==> src/rtl/hazard_stall_unit_pkg.sv <==
// ============================================================================
// hazard_stall_unit_pkg : shared pipeline constants for the hazard/stall logic
// Revision: 1.0
// ============================================================================
`default_nettype none

package hazard_stall_unit_pkg;

    localparam int REG_W           = 5;
    localparam int PCSRC_W         = 3;
    localparam int MDU_CNT_W       = 6;
    localparam int STALL_CNT_W     = 8;
    localparam int MDU_LAT_DEFAULT = 32;

    localparam logic [PCSRC_W-1:0] PCSRC_JR = 3'b011;

    typedef enum logic [0:0] {
        MDU_IDLE = 1'b0,
        MDU_BUSY = 1'b1
    } mdu_state_t;

    // $0 is hardwired to zero, so it can never carry a pending result.
    function automatic logic reg_match(input logic [REG_W-1:0] dst,
                                       input logic [REG_W-1:0] src);
        return (dst != '0) && (dst == src);
    endfunction

endpackage

`default_nettype wire

==> src/rtl/hazard_stall_unit_if.sv <==
// ============================================================================
// hazard_stall_unit_if : pipeline-register snoop inputs and stall controls
// Revision: 1.0
// ============================================================================
`default_nettype none

interface hazard_stall_unit_if;
    import hazard_stall_unit_pkg::*;

    logic [REG_W-1:0]   IF_ID_Rs;
    logic [REG_W-1:0]   IF_ID_Rt;
    logic               IF_ID_UsesRt;
    logic [PCSRC_W-1:0] IF_ID_PCSrc;
    logic               IF_ID_MduOp;
    logic               IF_ID_HiLoRd;
    logic               ID_EX_MemRd;
    logic               ID_EX_RegWr;
    logic [REG_W-1:0]   ID_EX_RegFileWr_addr;
    logic               EX_MEM_MemRd;
    logic [REG_W-1:0]   EX_MEM_RegFileWr_addr;
    logic               EX_BranchTaken;

    logic               PC_Hold;
    logic               IF_ID_Hold;
    logic               ID_EX_Bubble;
    logic               IF_ID_Flush;
    logic               MDU_Start;
    logic               MDU_Busy;

    modport master (
        output IF_ID_Rs, IF_ID_Rt, IF_ID_UsesRt, IF_ID_PCSrc, IF_ID_MduOp,
               IF_ID_HiLoRd, ID_EX_MemRd, ID_EX_RegWr, ID_EX_RegFileWr_addr,
               EX_MEM_MemRd, EX_MEM_RegFileWr_addr, EX_BranchTaken,
        input  PC_Hold, IF_ID_Hold, ID_EX_Bubble, IF_ID_Flush, MDU_Start,
               MDU_Busy
    );

    modport slave (
        input  IF_ID_Rs, IF_ID_Rt, IF_ID_UsesRt, IF_ID_PCSrc, IF_ID_MduOp,
               IF_ID_HiLoRd, ID_EX_MemRd, ID_EX_RegWr, ID_EX_RegFileWr_addr,
               EX_MEM_MemRd, EX_MEM_RegFileWr_addr, EX_BranchTaken,
        output PC_Hold, IF_ID_Hold, ID_EX_Bubble, IF_ID_Flush, MDU_Start,
               MDU_Busy
    );

endinterface

`default_nettype wire

==> src/rtl/hazard_stall_unit_mdu_busy_tracker.sv <==
// ============================================================================
// mdu_busy_tracker : IDLE/BUSY FSM with down-counter tracking MDU occupancy
// Revision: 1.0
// ============================================================================
`default_nettype none

module mdu_busy_tracker
    import hazard_stall_unit_pkg::*;
#(
    parameter int MDU_LAT = MDU_LAT_DEFAULT
) (
    input  wire logic clk,
    input  wire logic reset,
    input  wire logic i_start,
    output logic      o_busy
);

    localparam logic [MDU_CNT_W-1:0] c_LOAD = MDU_CNT_W'(MDU_LAT - 1);

    mdu_state_t           r_state;
    mdu_state_t           w_state_nxt;
    logic [MDU_CNT_W-1:0] r_cnt;
    logic [MDU_CNT_W-1:0] w_cnt_nxt;

    always_ff @(posedge clk or negedge reset) begin
        if (!reset) begin
            r_state <= MDU_IDLE;
            r_cnt   <= '0;
        end else begin
            r_state <= w_state_nxt;
            r_cnt   <= w_cnt_nxt;
        end
    end

    // The final cycle (count 0) still reports busy; the FSM drops to IDLE on that edge.
    always_comb begin
        w_state_nxt = r_state;
        w_cnt_nxt   = r_cnt;
        case (r_state)
            MDU_IDLE: begin
                if (i_start) begin
                    w_state_nxt = MDU_BUSY;
                    w_cnt_nxt   = c_LOAD;
                end
            end
            MDU_BUSY: begin
                if (r_cnt == '0) begin
                    w_state_nxt = MDU_IDLE;
                end else begin
                    w_cnt_nxt = r_cnt - 1'b1;
                end
            end
            default: begin
                w_state_nxt = MDU_IDLE;
                w_cnt_nxt   = '0;
            end
        endcase
    end

    assign o_busy = (r_state == MDU_BUSY);

endmodule

`default_nettype wire

==> src/rtl/hazard_stall_unit.sv <==
// ============================================================================
// hazard_stall_unit : load-use / jr / MDU hazard detection and stall control
// Revision: 1.0
// ============================================================================
`default_nettype none

module hazard_stall_unit
    import hazard_stall_unit_pkg::*;
#(
    parameter int MDU_LAT = MDU_LAT_DEFAULT
) (
    input  wire logic          clk,
    input  wire logic          reset,
    hazard_stall_unit_if.slave bus
);

    logic w_mdu_busy;
    logic w_load_use;
    logic w_jr_haz;
    logic w_mdu_haz;
    logic w_hazard;
    logic w_branch;
    logic w_stall;
    logic w_mdu_start;

    logic [STALL_CNT_W-1:0] r_stall_cnt;

    assign w_load_use = bus.ID_EX_MemRd &&
                        (reg_match(bus.ID_EX_RegFileWr_addr, bus.IF_ID_Rs) ||
                         (bus.IF_ID_UsesRt &&
                          reg_match(bus.ID_EX_RegFileWr_addr, bus.IF_ID_Rt)));

    // jr reads its target in decode, so a load still in EX or MEM must be waited on.
    assign w_jr_haz = (bus.IF_ID_PCSrc == PCSRC_JR) &&
                      ((bus.ID_EX_RegWr && bus.ID_EX_MemRd &&
                        reg_match(bus.ID_EX_RegFileWr_addr, bus.IF_ID_Rs)) ||
                       (bus.EX_MEM_MemRd &&
                        reg_match(bus.EX_MEM_RegFileWr_addr, bus.IF_ID_Rs)));

    assign w_mdu_haz = w_mdu_busy && (bus.IF_ID_MduOp || bus.IF_ID_HiLoRd);

    assign w_hazard    = w_load_use || w_jr_haz || w_mdu_haz;
    assign w_branch    = reset && bus.EX_BranchTaken;
    assign w_stall     = reset && w_hazard && !bus.EX_BranchTaken;
    assign w_mdu_start = reset && bus.IF_ID_MduOp && !w_hazard && !bus.EX_BranchTaken;

    assign bus.PC_Hold      = w_stall;
    assign bus.IF_ID_Hold   = w_stall;
    assign bus.ID_EX_Bubble = w_stall || w_branch;
    assign bus.IF_ID_Flush  = w_branch;
    assign bus.MDU_Start    = w_mdu_start;
    assign bus.MDU_Busy     = w_mdu_busy;

    always_ff @(posedge clk or negedge reset) begin
        if (!reset) begin
            r_stall_cnt <= '0;
        end else if (!w_stall) begin
            r_stall_cnt <= '0;
        end else if (r_stall_cnt != {STALL_CNT_W{1'b1}}) begin
            r_stall_cnt <= r_stall_cnt + 1'b1;
        end
    end

    mdu_busy_tracker #(
        .MDU_LAT (MDU_LAT)
    ) u_mdu (
        .clk     (clk),
        .reset   (reset),
        .i_start (w_mdu_start),
        .o_busy  (w_mdu_busy)
    );

endmodule

`default_nettype wire

==> src/flat_wrapper.sv <==
// flat-port wrapper written by rule: the top's interface ports become plain ports
module hazard_stall_unit_flat import hazard_stall_unit_pkg::*;
#(
    parameter int MDU_LAT = MDU_LAT_DEFAULT
)
  (clk, reset, bus_IF_ID_Rs, bus_IF_ID_Rt, bus_IF_ID_UsesRt, bus_IF_ID_PCSrc, bus_IF_ID_MduOp, bus_IF_ID_HiLoRd, bus_ID_EX_MemRd, bus_ID_EX_RegWr, bus_ID_EX_RegFileWr_addr, bus_EX_MEM_MemRd, bus_EX_MEM_RegFileWr_addr, bus_EX_BranchTaken, bus_PC_Hold, bus_IF_ID_Hold, bus_ID_EX_Bubble, bus_IF_ID_Flush, bus_MDU_Start, bus_MDU_Busy);
  hazard_stall_unit_if bus_i ();
  input  wire logic clk;
  input  wire logic reset;
  input wire logic [$bits(bus_i.IF_ID_Rs)-1:0] bus_IF_ID_Rs;
  input wire logic [$bits(bus_i.IF_ID_Rt)-1:0] bus_IF_ID_Rt;
  input wire logic [$bits(bus_i.IF_ID_UsesRt)-1:0] bus_IF_ID_UsesRt;
  input wire logic [$bits(bus_i.IF_ID_PCSrc)-1:0] bus_IF_ID_PCSrc;
  input wire logic [$bits(bus_i.IF_ID_MduOp)-1:0] bus_IF_ID_MduOp;
  input wire logic [$bits(bus_i.IF_ID_HiLoRd)-1:0] bus_IF_ID_HiLoRd;
  input wire logic [$bits(bus_i.ID_EX_MemRd)-1:0] bus_ID_EX_MemRd;
  input wire logic [$bits(bus_i.ID_EX_RegWr)-1:0] bus_ID_EX_RegWr;
  input wire logic [$bits(bus_i.ID_EX_RegFileWr_addr)-1:0] bus_ID_EX_RegFileWr_addr;
  input wire logic [$bits(bus_i.EX_MEM_MemRd)-1:0] bus_EX_MEM_MemRd;
  input wire logic [$bits(bus_i.EX_MEM_RegFileWr_addr)-1:0] bus_EX_MEM_RegFileWr_addr;
  input wire logic [$bits(bus_i.EX_BranchTaken)-1:0] bus_EX_BranchTaken;
  output wire logic [$bits(bus_i.PC_Hold)-1:0] bus_PC_Hold;
  output wire logic [$bits(bus_i.IF_ID_Hold)-1:0] bus_IF_ID_Hold;
  output wire logic [$bits(bus_i.ID_EX_Bubble)-1:0] bus_ID_EX_Bubble;
  output wire logic [$bits(bus_i.IF_ID_Flush)-1:0] bus_IF_ID_Flush;
  output wire logic [$bits(bus_i.MDU_Start)-1:0] bus_MDU_Start;
  output wire logic [$bits(bus_i.MDU_Busy)-1:0] bus_MDU_Busy;
  assign bus_i.IF_ID_Rs = bus_IF_ID_Rs;
  assign bus_i.IF_ID_Rt = bus_IF_ID_Rt;
  assign bus_i.IF_ID_UsesRt = bus_IF_ID_UsesRt;
  assign bus_i.IF_ID_PCSrc = bus_IF_ID_PCSrc;
  assign bus_i.IF_ID_MduOp = bus_IF_ID_MduOp;
  assign bus_i.IF_ID_HiLoRd = bus_IF_ID_HiLoRd;
  assign bus_i.ID_EX_MemRd = bus_ID_EX_MemRd;
  assign bus_i.ID_EX_RegWr = bus_ID_EX_RegWr;
  assign bus_i.ID_EX_RegFileWr_addr = bus_ID_EX_RegFileWr_addr;
  assign bus_i.EX_MEM_MemRd = bus_EX_MEM_MemRd;
  assign bus_i.EX_MEM_RegFileWr_addr = bus_EX_MEM_RegFileWr_addr;
  assign bus_i.EX_BranchTaken = bus_EX_BranchTaken;
  assign bus_PC_Hold = bus_i.PC_Hold;
  assign bus_IF_ID_Hold = bus_i.IF_ID_Hold;
  assign bus_ID_EX_Bubble = bus_i.ID_EX_Bubble;
  assign bus_IF_ID_Flush = bus_i.IF_ID_Flush;
  assign bus_MDU_Start = bus_i.MDU_Start;
  assign bus_MDU_Busy = bus_i.MDU_Busy;
  hazard_stall_unit #(.MDU_LAT(MDU_LAT)) u_core (.clk(clk), .reset(reset), .bus(bus_i));
endmodule
==> config.mk <==
export PLATFORM = asap7
export DESIGN_NAME = hazard_stall_unit_flat
export DESIGN_NICKNAME = d
export VERILOG_FILES = /design/src/rtl/hazard_stall_unit_pkg.sv /design/src/rtl/hazard_stall_unit_if.sv /design/src/rtl/hazard_stall_unit_mdu_busy_tracker.sv /design/src/rtl/hazard_stall_unit.sv /design/src/flat_wrapper.sv
export SDC_FILE = /design/constraint.sdc
export NUM_CORES = 1
export LEC_CHECK = 0
export BUFFER_PORTS_ARGS = -buffer_cell BUFx4_ASAP7_75t_R
export CAP_MARGIN = 10
export CORE_UTILIZATION = 40
export CORNER = TC
export DETAILED_ROUTE_END_ITERATION = 10
export GPL_ROUTABILITY_DRIVEN = 0
export GPL_TIMING_DRIVEN = 1
export PLACE_DENSITY = 0.71
export SLEW_MARGIN = 20
export SYNTH_ARGS = -nofsm -noshare
export SYNTH_HDL_FRONTEND = slang
export SYNTH_SLANG_ARGS = --single-unit
==> constraint.sdc <==
# times in ps, capacitances in fF
create_clock -name clk -period 300 [get_ports clk]
set_input_delay 30 -clock clk [delete_from_list [all_inputs] [get_ports clk]]
set_output_delay 30 -clock clk [all_outputs]
set_load 2 [all_outputs]
[Yosys cells after proc, flatten, opt, wreduce, memory -nomap -nowiden]
Cells that the tools add are included.
Word-level totals
  register bits after elaboration: 7
  input bits: 32
  output and inout bits: 6
  word-level logic and storage cells: 44
Cells by class
  equal/unequal tests: 6
  reduce and logical (&&, ||, !) cells: 28
  bitwise operators: 1
  multiplexer cells: 6
  add/subtract/negate cells: 1
Operator list (number)
  1-bit logical AND: 16
  5-bit == test: 3
  6-bit 2-to-1 mux: 2
  6-bit case mux with 2 select lines: 1
  5-bit nonzero test: 2
  6-bit zero test: 1
  1-bit logical OR: 6
  6-bit by 1-bit subtractor with 6-bit output (second input constant): 1
  2-bit inequality test (second input constant): 2
  3-bit by 2-bit == test with 1-bit output (second input constant): 1
  1-bit zero test: 2
  1-bit 2-to-1 mux: 2
  1-bit case mux with 2 select lines: 1
  2-bit AND reduction: 1
  1-bit inverter: 1

[Longest topological paths before layout]
Gate-level depths: netlist (run 1).
  depth after elaboration: 12
  mapped depth: 7
  mapped depth without buffers: 6

[Hierarchy]
From an unflattened synthesis (run 1), not the netlist that was laid out.
Second synthesis, totals
  cells, all modules: 77
  area, all modules: 10.935 µm²
By module, submodules not included
  mdu_busy_tracker: sequential area each 2.654 µm², area an instance 5.934 µm², instances 1, cells an instance 39
  hazard_stall_unit: sequential area each 0.000 µm², area an instance 5.001 µm², instances 1, cells an instance 38

[Worst setup path before layout (run 1)]
No wires, ideal clock.
  kind: input port to output port
  from: input bus_IF_ID_Rt[1]
  to: output bus_PC_Hold
  data required time: 270.0 ps
  buffers on the path: 1
  path slack: 51.3 ps
  stages: 7
  arrival time: 218.7 ps
  path through: XNOR2x2 OA211x2 AND4x1 OA21x2 OR3x1 AND3x1 BUFx2
On the way
  word-level cells in the longest chain between the ends: 9
Ends and longest elaborated chain
  start, declared: line flat_wrapper.sv:11  | input wire logic [$bits(bus_i.IF_ID_Rt)-1:0] bus_IF_ID_Rt;
  5-bit == test: line hazard_stall_unit_pkg.sv:25  | return (dst != '0) && (dst == src);
  1-bit logical AND: line hazard_stall_unit_pkg.sv:25
  1-bit logical AND: line hazard_stall_unit.sv:30  | (bus.IF_ID_UsesRt &&
  1-bit logical OR: line hazard_stall_unit.sv:29  | (reg_match(bus.ID_EX_RegFileWr_addr, bus.IF_ID_Rs) ||
  1-bit logical AND: line hazard_stall_unit.sv:28  | assign w_load_use = bus.ID_EX_MemRd &&
  1-bit logical OR (2 in series): line hazard_stall_unit.sv:42  | assign w_hazard = w_load_use || w_jr_haz || w_mdu_haz;
  1-bit logical AND (2 in series): line hazard_stall_unit.sv:44  | assign w_stall = reset && w_hazard && !bus.EX_BranchTaken;
  end, declared: line flat_wrapper.sv:22  | output wire logic [$bits(bus_i.PC_Hold)-1:0] bus_PC_Hold;
Every way passes these cells.

[Worst setup path after layout (run 1)]
  from: input bus_ID_EX_RegFileWr_addr[1]
  to: output bus_ID_EX_Bubble
On the way
  word-level cells in the longest chain between the ends: 10
  elaborated cells on any way between the ends: 16
  those cells by class: eq/ne (2); reduce/logical (14)
Ends and longest elaborated chain
  start, declared: line flat_wrapper.sv:18  | input wire logic [$bits(bus_i.ID_EX_RegFileWr_addr)-1:0] bus_ID_EX_RegFileWr_addr;
  5-bit == test / 5-bit nonzero test (equally long branches): line hazard_stall_unit_pkg.sv:25
  1-bit logical AND: line hazard_stall_unit_pkg.sv:25
  1-bit logical AND (on tied branches): line hazard_stall_unit.sv:30, hazard_stall_unit.sv:35
  1-bit logical OR (on tied branches): line hazard_stall_unit.sv:29, hazard_stall_unit.sv:36
  1-bit logical AND (on tied branches): line hazard_stall_unit.sv:28, hazard_stall_unit.sv:34
  1-bit logical OR (*) (2 in series): line hazard_stall_unit.sv:42
  1-bit logical AND (*) (2 in series): line hazard_stall_unit.sv:44
  1-bit logical OR (*): line hazard_stall_unit.sv:49  | assign bus.ID_EX_Bubble = w_stall || w_branch;
  end, declared: line flat_wrapper.sv:24  | output wire logic [$bits(bus_i.ID_EX_Bubble)-1:0] bus_ID_EX_Bubble;
Mark *: on every way between the ends. The rest lies on a longest branch, timed or not.

==> results.md, run 1 <==
* Status: completed
* CP max FO at 3
* Pre-CTS WS at 20.13 ps
* Max Freq at 3583 MHz
* Antenna Nets Post-Route at 0
* Syn_area_per_cell at 0.1337 um2
* First-pass iteration count of the detailed router at 3
* Routed WL at 218 um
* Unrepaired setup endpoints after global routing: false
* Number of global-route vias before repair at 896
* Total Neg Setup Slack at 0 ps
* Clock Latency Late Sink at 37 ps
* Clock Path Buffers at 2
* Hpwl dp at 191.2 um
* Post-CTS sizing at 0
* Vias per inst at 5.245
* CTS tree: built
* Synth area leaders: DFFASRHQNx1 (25%), XNOR2x2 (22%), AND5x2 (5.6%), OA21x2 (4.9%), INVx1 (4.6%)
* Setup Crit Path Kind: primary input to output port
* DR iter-0 viols at 22
* Port bufs at 36
* Synthesized instance count at 78
* LEAKAGE at 12.31 nW
* Number of library cell types mapped by synthesis at 26
* Max-slew violation count at 0
* Clock skew at 1.842 ps
* Post-synth top area share at 25.45%
* Root buf cell: BUFx2
* H-tree depth at 1
* Fraction of layout cells with a size suffix above 1 at 61.79%
* # rows at 18
* Async SR Flop Fraction at 100.0%
* Num CTS Buffers at 3
* Drt drc at 0
* Min Tclk post-route at 279.1 ps
* Finish-stage setup viols at 0
* WP data required at 270 ps
* Worst hold-check path type: primary input to async pin
* Fin nets at 156
* Count leader, synth: XNOR2x2
* Startpoint Class: primary input
* TritonCTS Sinks at 7
* Synthesized area at 10.43 um2
* Footprint of the multi-input gates at 6.911 um2
* Largest net degree at the start of global routing at 12
* Via Count at 834
* Post-layout power at 0.1825 mW
* Chip height at 7.105 um
* Filler cells at 154
* Pwr dens at 11,750 nW/um2
* Global-route wire length before repair at 368 um
* Growth of design area from synthesis to finish at 48.95%
* Synth warn at 1
* Max-slew headroom at 83.33%
* Ports at 38
* Most instantiated cells after synthesis: XNOR2x2 (14), INVx1 (11), DFFASRHQNx1 (7), AND2x2 (5), OA21x2 (5)
* Routed WL per cell at 1.371 um
* CP arrival at 249 ps
* Max Cap Violations at 0
* GRT Total Usage at 5.743%
* Largest area contributor in the netlist: DFFASRHQNx1
* Final worst-path cycle share at 93.03%
* Total grt overflow at 0
* CTS clk-pin slew, worst paths at 15 ps
* Die area at 50.48 um2
* Slew @ Worst Pin at 53.35 ps
* VDD IR max at 4653 uV
* Number of antenna diodes at 0
* Synthesized flop and latch total at 7
* Sequential fraction of the synthesis area at 25.45%
* Register area at 2.654 um2
* Most used DFF post-synth: DFFASRHQNx1
* Core area at 24.67 um2
* CP endpoint kind: output port
* Final worst setup slack at 20.92 ps
* Initial core utilization at 42.26%
* Post-CTS Setup Bufs at 0
* Final Hold Viols at 0
* Die X-Extent at 7.105 um
routing by layer:
| metal | routed length, um | GRT usage (%) | part of all wire, % | vias to the layer above |
|---|---|---|---|---|
| M7 | 0 | 0 | 0 | - |
| M6 | 0 | 0 | 0 | 0 |
| M5 | 8 | 1.792 | 3.7 | 0 |
| M4 | 33 | 4.674 | 15 | 15 |
| M3 | 104 | 11.59 | 48 | 48 |
| M2 | 73 | 10.13 | 33 | 426 |
| M1 | - | - | - | 345 |
flip-flops by register name, summed over array words and instances (netlist names):
register and flops:
u_core.u_mdu.r_cnt 6, u_core.u_mdu.o_busy 1
critical path, cell delays in order:
cell and delay, ps:
BUFx4 22, XNOR2x2 34, OA211x2 36, AND4x1 21, OA21x2 25, OR3x1 29, OA21x2 25, BUFx4 26
cell families (layout without fill, tap and decap cells):
logic type | Yosys count | in the layout | share of synthesized area (%)
simple gates | 25 | 25 | 25.87
compound gates | 16 | 16 | 17.20
xor+xnor | 15 | 15 | 23.22
buf+inv | 14 | 53 | 7.832
flops | 7 | 7 | 25.45
other cells | 1 | 7 | 0.4196
area by class of cell:
type                            instances  area share [%]
Sequential cell                         7           17.09
Clock buffer                            4           1.878
Inverter                               11           3.099
Timing Repair Buffer                   38           24.69
Multi-Input combinational cell         56           44.51
Tap cell                               36           6.761
Tie cell                                7           1.972
through the flow:
step	hold WS, ps	instances	area [um2]	util [%]
floorplan	8.837	84	10.69	-
global placement	33.13	154	15.16	61.47
detailed placement	33.03	154	15.16	61.47
CTS	5.976	159	15.53	62.94
global route	5.518	159	15.53	62.94
finish	6.158	159	15.53	62.94
path summary, 6_finish.rpt:
path / slack, ps / start / endpoint / cells after the start
min in group clk: 62 / bus_ID_EX_MemRd / u_core.u_mdu.o_busy / 4
worst min register to register: 62 / u_core.u_mdu.r_cnt[5] / u_core.u_mdu.r_cnt[5] / 1
worst max-delay path: 21 / bus_ID_EX_RegFileWr_addr[1] / bus_ID_EX_Bubble / 8
max in group asynchronous: 278 / reset / u_core.u_mdu.o_busy / 2
worst max register to register: 60 / u_core.u_mdu.r_cnt[1] / u_core.u_mdu.r_cnt[1] / 5
worst min-delay path: 6 / reset / u_core.u_mdu.r_cnt[3] / 2
where the power goes:
part	internal, mW	switching [mW]	total [mW]	leakage (nW)
Sequential	0.0477	0.0126	0.0603	1.29
Clock	0.0134	0.0103	0.0237	0.273
Combinational	0.0610	0.0375	0.0985	10.7
placed cells by master, fill, tap and decap left out:
master / netlist / routed
OR4x1: 2 / 2
AND3x1: 3 / 3
AOI21x1: 1 / 1
INVx1: 11 / 11
XNOR2x2: 14 / 14
AND5x1: 1 / 1
AO21x1: 3 / 3
OA211x2: 2 / 2
NOR2x1: 2 / 2
AND2x2: 5 / 5
OR3x1: 4 / 4
OA21x2: 5 / 5
XNOR2x1: 1 / 1
OR2x2: 2 / 2
NAND2x1: 2 / 2
OAI21x1: 2 / 2
BUFx2: 1 / 5
TIEHIx1: 1 / 7
AND4x1: 1 / 1
AND5x2: 2 / 2
AO22x2: 1 / 1
BUFx4: 0 / 36
OA22x2: 2 / 2
OR4x2: 1 / 1
BUFx3: 0 / 1
DFFASRHQNx1: 7 / 7
repair_timing:
action                                  CTS  global route
endpoints found under the hold margin     7             0
hold buffers                              1             0
endpoints found under the setup margin    0             0
Power figures use the tool's default switching activity.
==> run 2, diff against run 1 <==
--- a/config.mk
+++ b/config.mk
@@ -12,7 +12,7 @@
 export DETAILED_ROUTE_END_ITERATION = 10
 export GPL_ROUTABILITY_DRIVEN = 0
 export GPL_TIMING_DRIVEN = 1
-export PLACE_DENSITY = 0.71
+export PLACE_DENSITY = 0.74
 export SLEW_MARGIN = 20
 export SYNTH_ARGS = -nofsm -noshare
 export SYNTH_HDL_FRONTEND = slang
==> constraint.sdc (replaced) <==
# times in ps, capacitances in fF
create_clock -name clk -period 230 [get_ports clk]
set_input_delay 23 -clock clk [delete_from_list [all_inputs] [get_ports clk]]
set_output_delay 23 -clock clk [all_outputs]
set_load 2 [all_outputs]
==> run 2 against run 1 <==
Effect of this change: the run now ends with negative setup slack unresolved; non-clock buffer count is 12 higher; critical path depth stayed put; sequential power is 23% higher; clock skew is 0.62 ps higher; die area stayed put; count of clock-buffer cells in the layout stayed put; via count is 5.4% higher; wire length is 3.7% higher; clock power is 28% higher; register-to-register slack worse by 45 ps; critical endpoint unchanged; highest routed layer unchanged.
==> results.md, run 2 (synthesis gave the netlist of run 1 again) <==
* DR iter-0 viols at 2
* Sw power at 0.08219 mW
* CTS clk-pin slew, worst paths at 15 ps
* Status: finished, violations left
* Non-filler cells in the finished layout at 171
* Dpl cells at 166
* CP max FO at 2
* Setup crit end: bus_ID_EX_Bubble
* H-tree depth at 1
* CP cell instances: BUFx12f > XNOR2x2 > OA211x2 > AND4x1 > OA21x2 > OR3x1 > OA21x2 > BUFx6f
* Reg2Reg Setup Slack at 15 ps
* Slew @ Worst Pin at 42.44 ps
* Routed WL per cell at 1.322 um
* Commonest non-fill, non-tap cell in the layout: BUFx4
* WHS at 0.7633 ps
* Growth of design area from synthesis to finish at 65.45%
* Max-slew headroom at 86.74%
* Final worst-path cycle share at 104.6%
* WP data required at 207 ps
* Worst hold-check path type: primary input to async pin
* Finish-stage setup viols at 4
* Worst path max stage delay at 34 ps
* Num CTS Buffers at 3
* Setup Crit Path Kind: primary input to output port
* Unrepaired setup endpoints after global routing: true
* Footprint of the multi-input gates at 7.115 um2
* Comb pwr share at 59.6%
* Hpwl dp at 202.7 um
* Antenna Nets Post-Route at 0
* Initial core utilization at 42.26%
* Die X-Extent at 7.105 um
* Max Cap Violations at 0
* Routed wl M4 at 28 um
* Utilization after layout at 69.92%
* Pwr dens at 15,020 nW/um2
* Global-route wire length before repair at 375 um
* Crit. Startpoint: bus_ID_EX_RegFileWr_addr[1]
* Final worst setup slack at -10.61 ps
* Post-layout power at 0.2591 mW
* Die area at 50.48 um2
* Routed WL at 226 um
* Vias per inst at 5.140
* Worst path slowest cell: OA211x2
* Drt drc at 0
* M3 WL at 113 um
* Max reg flops at 6
* Largest net degree at the start of global routing at 11
* WL M2 at 66 um
* Fraction of layout cells with a size suffix above 1 at 68.15%
* Register area at 2.654 um2
* Reg2reg end: u_core.u_mdu.r_cnt[1]
* Via Count at 879
* VDD IR max at 9163 uV
* Max Freq at 4156 MHz
* Total Neg Setup Slack at -27.59 ps
* Final Hold Viols at 0
* Port bufs at 36
* Commonest non-fill, non-tap cells in the layout: BUFx4 (26), XNOR2x2 (14), BUFx3 (14)
* CP arrival at 218 ps
* Number of global-route vias before repair at 956
* # rows at 18
* Clock Path Buffers at 2
* Failing checks: negative setup slack
* First-pass iteration count of the detailed router at 2
* Sw frac at 31.72%
* Total grt overflow at 0
* Int Power at 0.1769 mW
* GRT Total Usage at 5.883%
* Ports at 38
* Max-slew violation count at 0
* Startpoint Class: primary input
* CTS tree: built
* Clock skew at 2.467 ps
* Root buf cell: BUFx2
* Clock power frac at 11.7%
* Fin nets at 168
* Flop pwr share at 28.6%
* TritonCTS Sinks at 7
* Chip height at 7.105 um
* R2r worst-path depth at 5
* Top reg by flops: u_core.u_mdu.r_cnt
* Number of antenna diodes at 0
* Uppermost layer routed: M5
* Critical Path Most Common Cell: OA21x2
* Min Tclk post-route at 240.6 ps
* CP endpoint kind: output port
* Clock Latency Late Sink at 37 ps
* Worst r2r src: u_core.u_mdu.r_cnt[2]
* Filler cells at 148
* LEAKAGE at 15.01 nW
* Core area at 24.67 um2
run 2: cell types whose count changed in the layout (fill, tap and decap cells not counted), sizes merged:
cell,before,now
BUF,42,54
run 2: area by class of cell:
type	count	share of cell area, %
clock buffers	4	1.691
tie cells	7	1.775
repair buffers	50	30.94
flip-flops and latches	7	15.38
inverters	11	2.874
multi-input cells	56	41.25
well taps	36	6.086
run 2: power by group through the flow:
stage / Sequential, mW / Clock, mW / Combinational [mW]
6_report: 0.0741 / 0.0304 / 0.155
5_1_grt: 0.0752 / 0.0323 / 0.161
4_1_cts: 0.0743 / 0.0306 / 0.151
3_5_place_dp: 0.0752 / 0 / 0.148
3_3_place_gp: 0.0745 / 0 / 0.145
2_1_floorplan: 0.0768 / 0 / 0.105
run 2: timing repair:
| item | in CTS | in global routing |
|---|---|---|
| hold buffers | 0 | 0 |
| setup buffers | 0 | 1 |
| pin swaps | 14 | 10 |
| gates resized for setup | 16 | 3 |
| endpoints found under the setup margin | 4 | 8 |
run 2: worst min path at each step:
stage	from	to	slack (ps)	cells after the start
3_5_place_dp	reset	u_core.u_mdu.r_cnt[2]	43	2
2_1_floorplan	reset	u_core.u_mdu.o_busy	2	0
3_3_place_gp	reset	u_core.u_mdu.r_cnt[5]	43	2
5_1_grt	reset	u_core.u_mdu.r_cnt[2]	0.3	2
6_report	reset	u_core.u_mdu.r_cnt[2]	0.8	2
4_1_cts	reset	u_core.u_mdu.r_cnt[2]	1	2
run 2: critical path, delay by kind of cell:
| family | cells | cell delay [ps] |
|---|---|---|
| compound gates | 3 | 84 |
| simple gates | 2 | 48 |
| xor+xnor | 1 | 32 |
| buf+inv | 2 | 29 |
run 2: per-layer routing:
metal	up-vias	track usage, %
M1	369	-
M7	-	0
M4	19	4.257
M5	0	3.498
M3	54	11.91
M6	0	0
M2	437	9.335
run 2: per-stage QoR:
step           instance area [um2]  worst slack (ps)
2_1_floorplan                10.75            0.6840
3_3_place_gp                 16.24            -30.19
3_5_place_dp                 16.24            -31.71
4_1_cts                      17.12            -15.22
5_1_grt                      17.25            -15.39
6_report                     17.25            -10.61
==> run 3, diff against run 2 <==
--- a/config.mk
+++ b/config.mk
@@ -7,12 +7,14 @@
 export LEC_CHECK = 0
 export BUFFER_PORTS_ARGS = -buffer_cell BUFx4_ASAP7_75t_R
 export CAP_MARGIN = 10
-export CORE_UTILIZATION = 40
+export CELL_PAD_IN_SITES_DETAIL_PLACEMENT = 1
+export CELL_PAD_IN_SITES_GLOBAL_PLACEMENT = 1
+export CORE_UTILIZATION = 32
 export CORNER = TC
 export DETAILED_ROUTE_END_ITERATION = 10
 export GPL_ROUTABILITY_DRIVEN = 0
 export GPL_TIMING_DRIVEN = 1
-export PLACE_DENSITY = 0.74
+export PLACE_DENSITY = 0.78
 export SLEW_MARGIN = 20
 export SYNTH_ARGS = -nofsm -noshare
 export SYNTH_HDL_FRONTEND = slang
==> run 3 against run 2 <==
Effect of this change: flip-flop and latch count is the same; clock skew fell by 0.59 ps; largest power group unchanged; count of clock-buffer cells in the layout is the same; wire length is 9.7% higher; the run still ends with negative setup slack unresolved; design area fell by 0.85%; critical path depth is 2 lower; hold slack better by 1.5 ps.
==> results.md, run 3 (synthesis gave the netlist of run 1 again) <==
* Chip height at 7.707 um
* CP cell instances: INVx2 > BUFx3 > OA21x2 > OR3x1 > AND3x2 > BUFx6f
* VDD IR max at 8113 uV
* Routed WL per cell at 1.425 um
* Unrepaired setup endpoints after global routing: true
* Finish-stage setup viols at 4
* Clock skew at 1.877 ps
* Max-slew violation count at 0
* TritonCTS Sinks at 7
* CP endpoint kind: output port
* Failing checks: negative setup slack
* # hold bufs at CTS at 0
* Core area at 30.62 um2
* Die area at 59.40 um2
* Port bufs at 36
* H-tree depth at 1
* Via Count at 878
* WP data required at 207 ps
* Final Hold Viols at 0
* Routed WL at 248 um
* Fin nets at 167
* Max Freq at 4051 MHz
* Non-filler cells in the finished layout at 174
* CTS clk-pin slew, worst paths at 15 ps
* Top reg by flops: u_core.u_mdu.r_cnt
* Root buf cell: BUFx2
* Max-slew headroom at 87.15%
* First-pass iteration count of the detailed router at 2
* Dpl cells at 169
* Ports at 38
* Startpoint Class: flip-flop
* Clock Path Buffers at 2
* Worst path max stage delay at 64 ps
* # rows at 20
* Fraction of layout cells with a size suffix above 1 at 67.91%
* Die X-Extent at 7.707 um
* Pwr dens at 15,330 nW/um2
* Total grt overflow at 0
* Max reg flops at 6
* M3 WL at 120 um
* Final worst-path cycle share at 107.3%
* WL M2 at 77 um
* CP max FO at 2
* Post-layout power at 0.2622 mW
* Num CTS Buffers at 3
* Drt drc at 0
* Worst path slowest cell: DFFASRHQNx1
* Hpwl dp at 223.5 um
* Commonest non-fill, non-tap cells in the layout: BUFx4 (30), XNOR2x2 (14), BUFx3 (12)
* Largest delay share family, worst path: flip-flops
* DR iter-0 viols at 9
* Final worst setup slack at -16.87 ps
* Number of global-route vias before repair at 1,003
* Crit path buf inv count at 3
* Min Tclk post-route at 246.9 ps
* Max Cap Violations at 0
* Vias per inst at 5.046
* Clock Latency Late Sink at 38 ps
* Growth of design area from synthesis to finish at 64.05%
* Global-route wire length before repair at 435 um
* Status: finished, violations left
* LEAKAGE at 14.52 nW
* Worst hold-check path type: primary input to async pin
* Number of antenna diodes at 0
* Initial core utilization at 34.05%
* Antenna Nets Post-Route at 0
* Setup Crit Path Kind: flip-flop to output port
* GRT Total Usage at 5.883%
* CP arrival at 224 ps
* CTS tree: built
* Slew @ Worst Pin at 41.11 ps
* Largest net degree at the start of global routing at 11
* Commonest non-fill, non-tap cell in the layout: BUFx4
* Routed wl M4 at 36 um
==> run 3: cell types whose count changed in the layout (fill, tap and decap cells not counted) <==
cell	previous run	this run
BUFx4f	4	2
BUFx12f	1	0
BUFx4	26	30
BUFx3	14	12
==> run 3: worst reg2reg max path, stage by stage (launching register included) <==
cell	delay [ps]
DFFASRHQNx1	60
AND3x1	32
AND3x1	32
AOI21x1	11
AO21x2	37
OA211x2	36
==> run 3: power by group <==
| group | internal, mW | total [mW] | switching (mW) |
|---|---|---|---|
| sequential | 0.0621 | 0.0731 | 0.0109 |
| combinational | 0.0990 | 0.158 | 0.0593 |
| clock | 0.0175 | 0.0308 | 0.0133 |
==> run 3: final timing paths <==
check | to | startpoint | cells after the start | slack (ps)
min in group clk | u_core.u_mdu.o_busy | bus_EX_BranchTaken | 4 | 51
hold / removal | u_core.u_mdu.r_cnt[0] | reset | 2 | 2
hold reg to reg | u_core.u_mdu.r_cnt[5] | u_core.u_mdu.r_cnt[5] | 1 | 62
setup / recovery | bus_IF_ID_Hold | u_core.u_mdu.o_busy | 6 | -17
setup reg to reg | u_core.u_mdu.r_cnt[1] | u_core.u_mdu.r_cnt[2] | 5 | 16
max in group asynchronous | u_core.u_mdu.r_cnt[4] | reset | 2 | 213
==> run 3: final cells by class <==
class / count / area [um2]
fill: 234 / 13.52
multi-input combinational: 56 / 7.115
timing repair buffer: 49 / 5.074
sequential: 7 / 2.654
tap: 40 / 1.166
inverter: 11 / 0.4957
tie: 7 / 0.3062
clock buffer: 4 / 0.2916
==> run 3: metal layers <==
layer | GRT usage [%] | vias up | share of wire [%]
M7 | 0 | - | 0
M6 | 0 | 0 | 0
M5 | 2.361 | 0 | 5.6
M4 | 4.975 | 17 | 15
M3 | 12.19 | 55 | 48
M2 | 9.351 | 439 | 31
M1 | - | 367 | -
==> run 3: what timing repair did <==
item / in CTS / in global routing
pin swaps: 11 / 1
setup endpoints to repair: 4 / 5
resized for setup: 13 / 1
setup buffers: 1 / 0
==> run 3: through the flow <==
| stage | utilization, % | worst slack (ps) | TNS [ps] | area [um2] | hold slack [ps] |
|---|---|---|---|---|---|
| floorplan | - | 0.6840 | 0 | 10.75 | 1.837 |
| global placement | 53.14 | -31.53 | -181.3 | 16.27 | 44.35 |
| detailed placement | 53.14 | -33.23 | -201.2 | 16.27 | 44.90 |
| CTS | 55.81 | -19.38 | -55.20 | 17.09 | 1.974 |
| global route | 55.86 | -25.54 | -82.31 | 17.10 | 1.052 |
| finish | 55.86 | -16.87 | -47.70 | 17.10 | 2.309 |
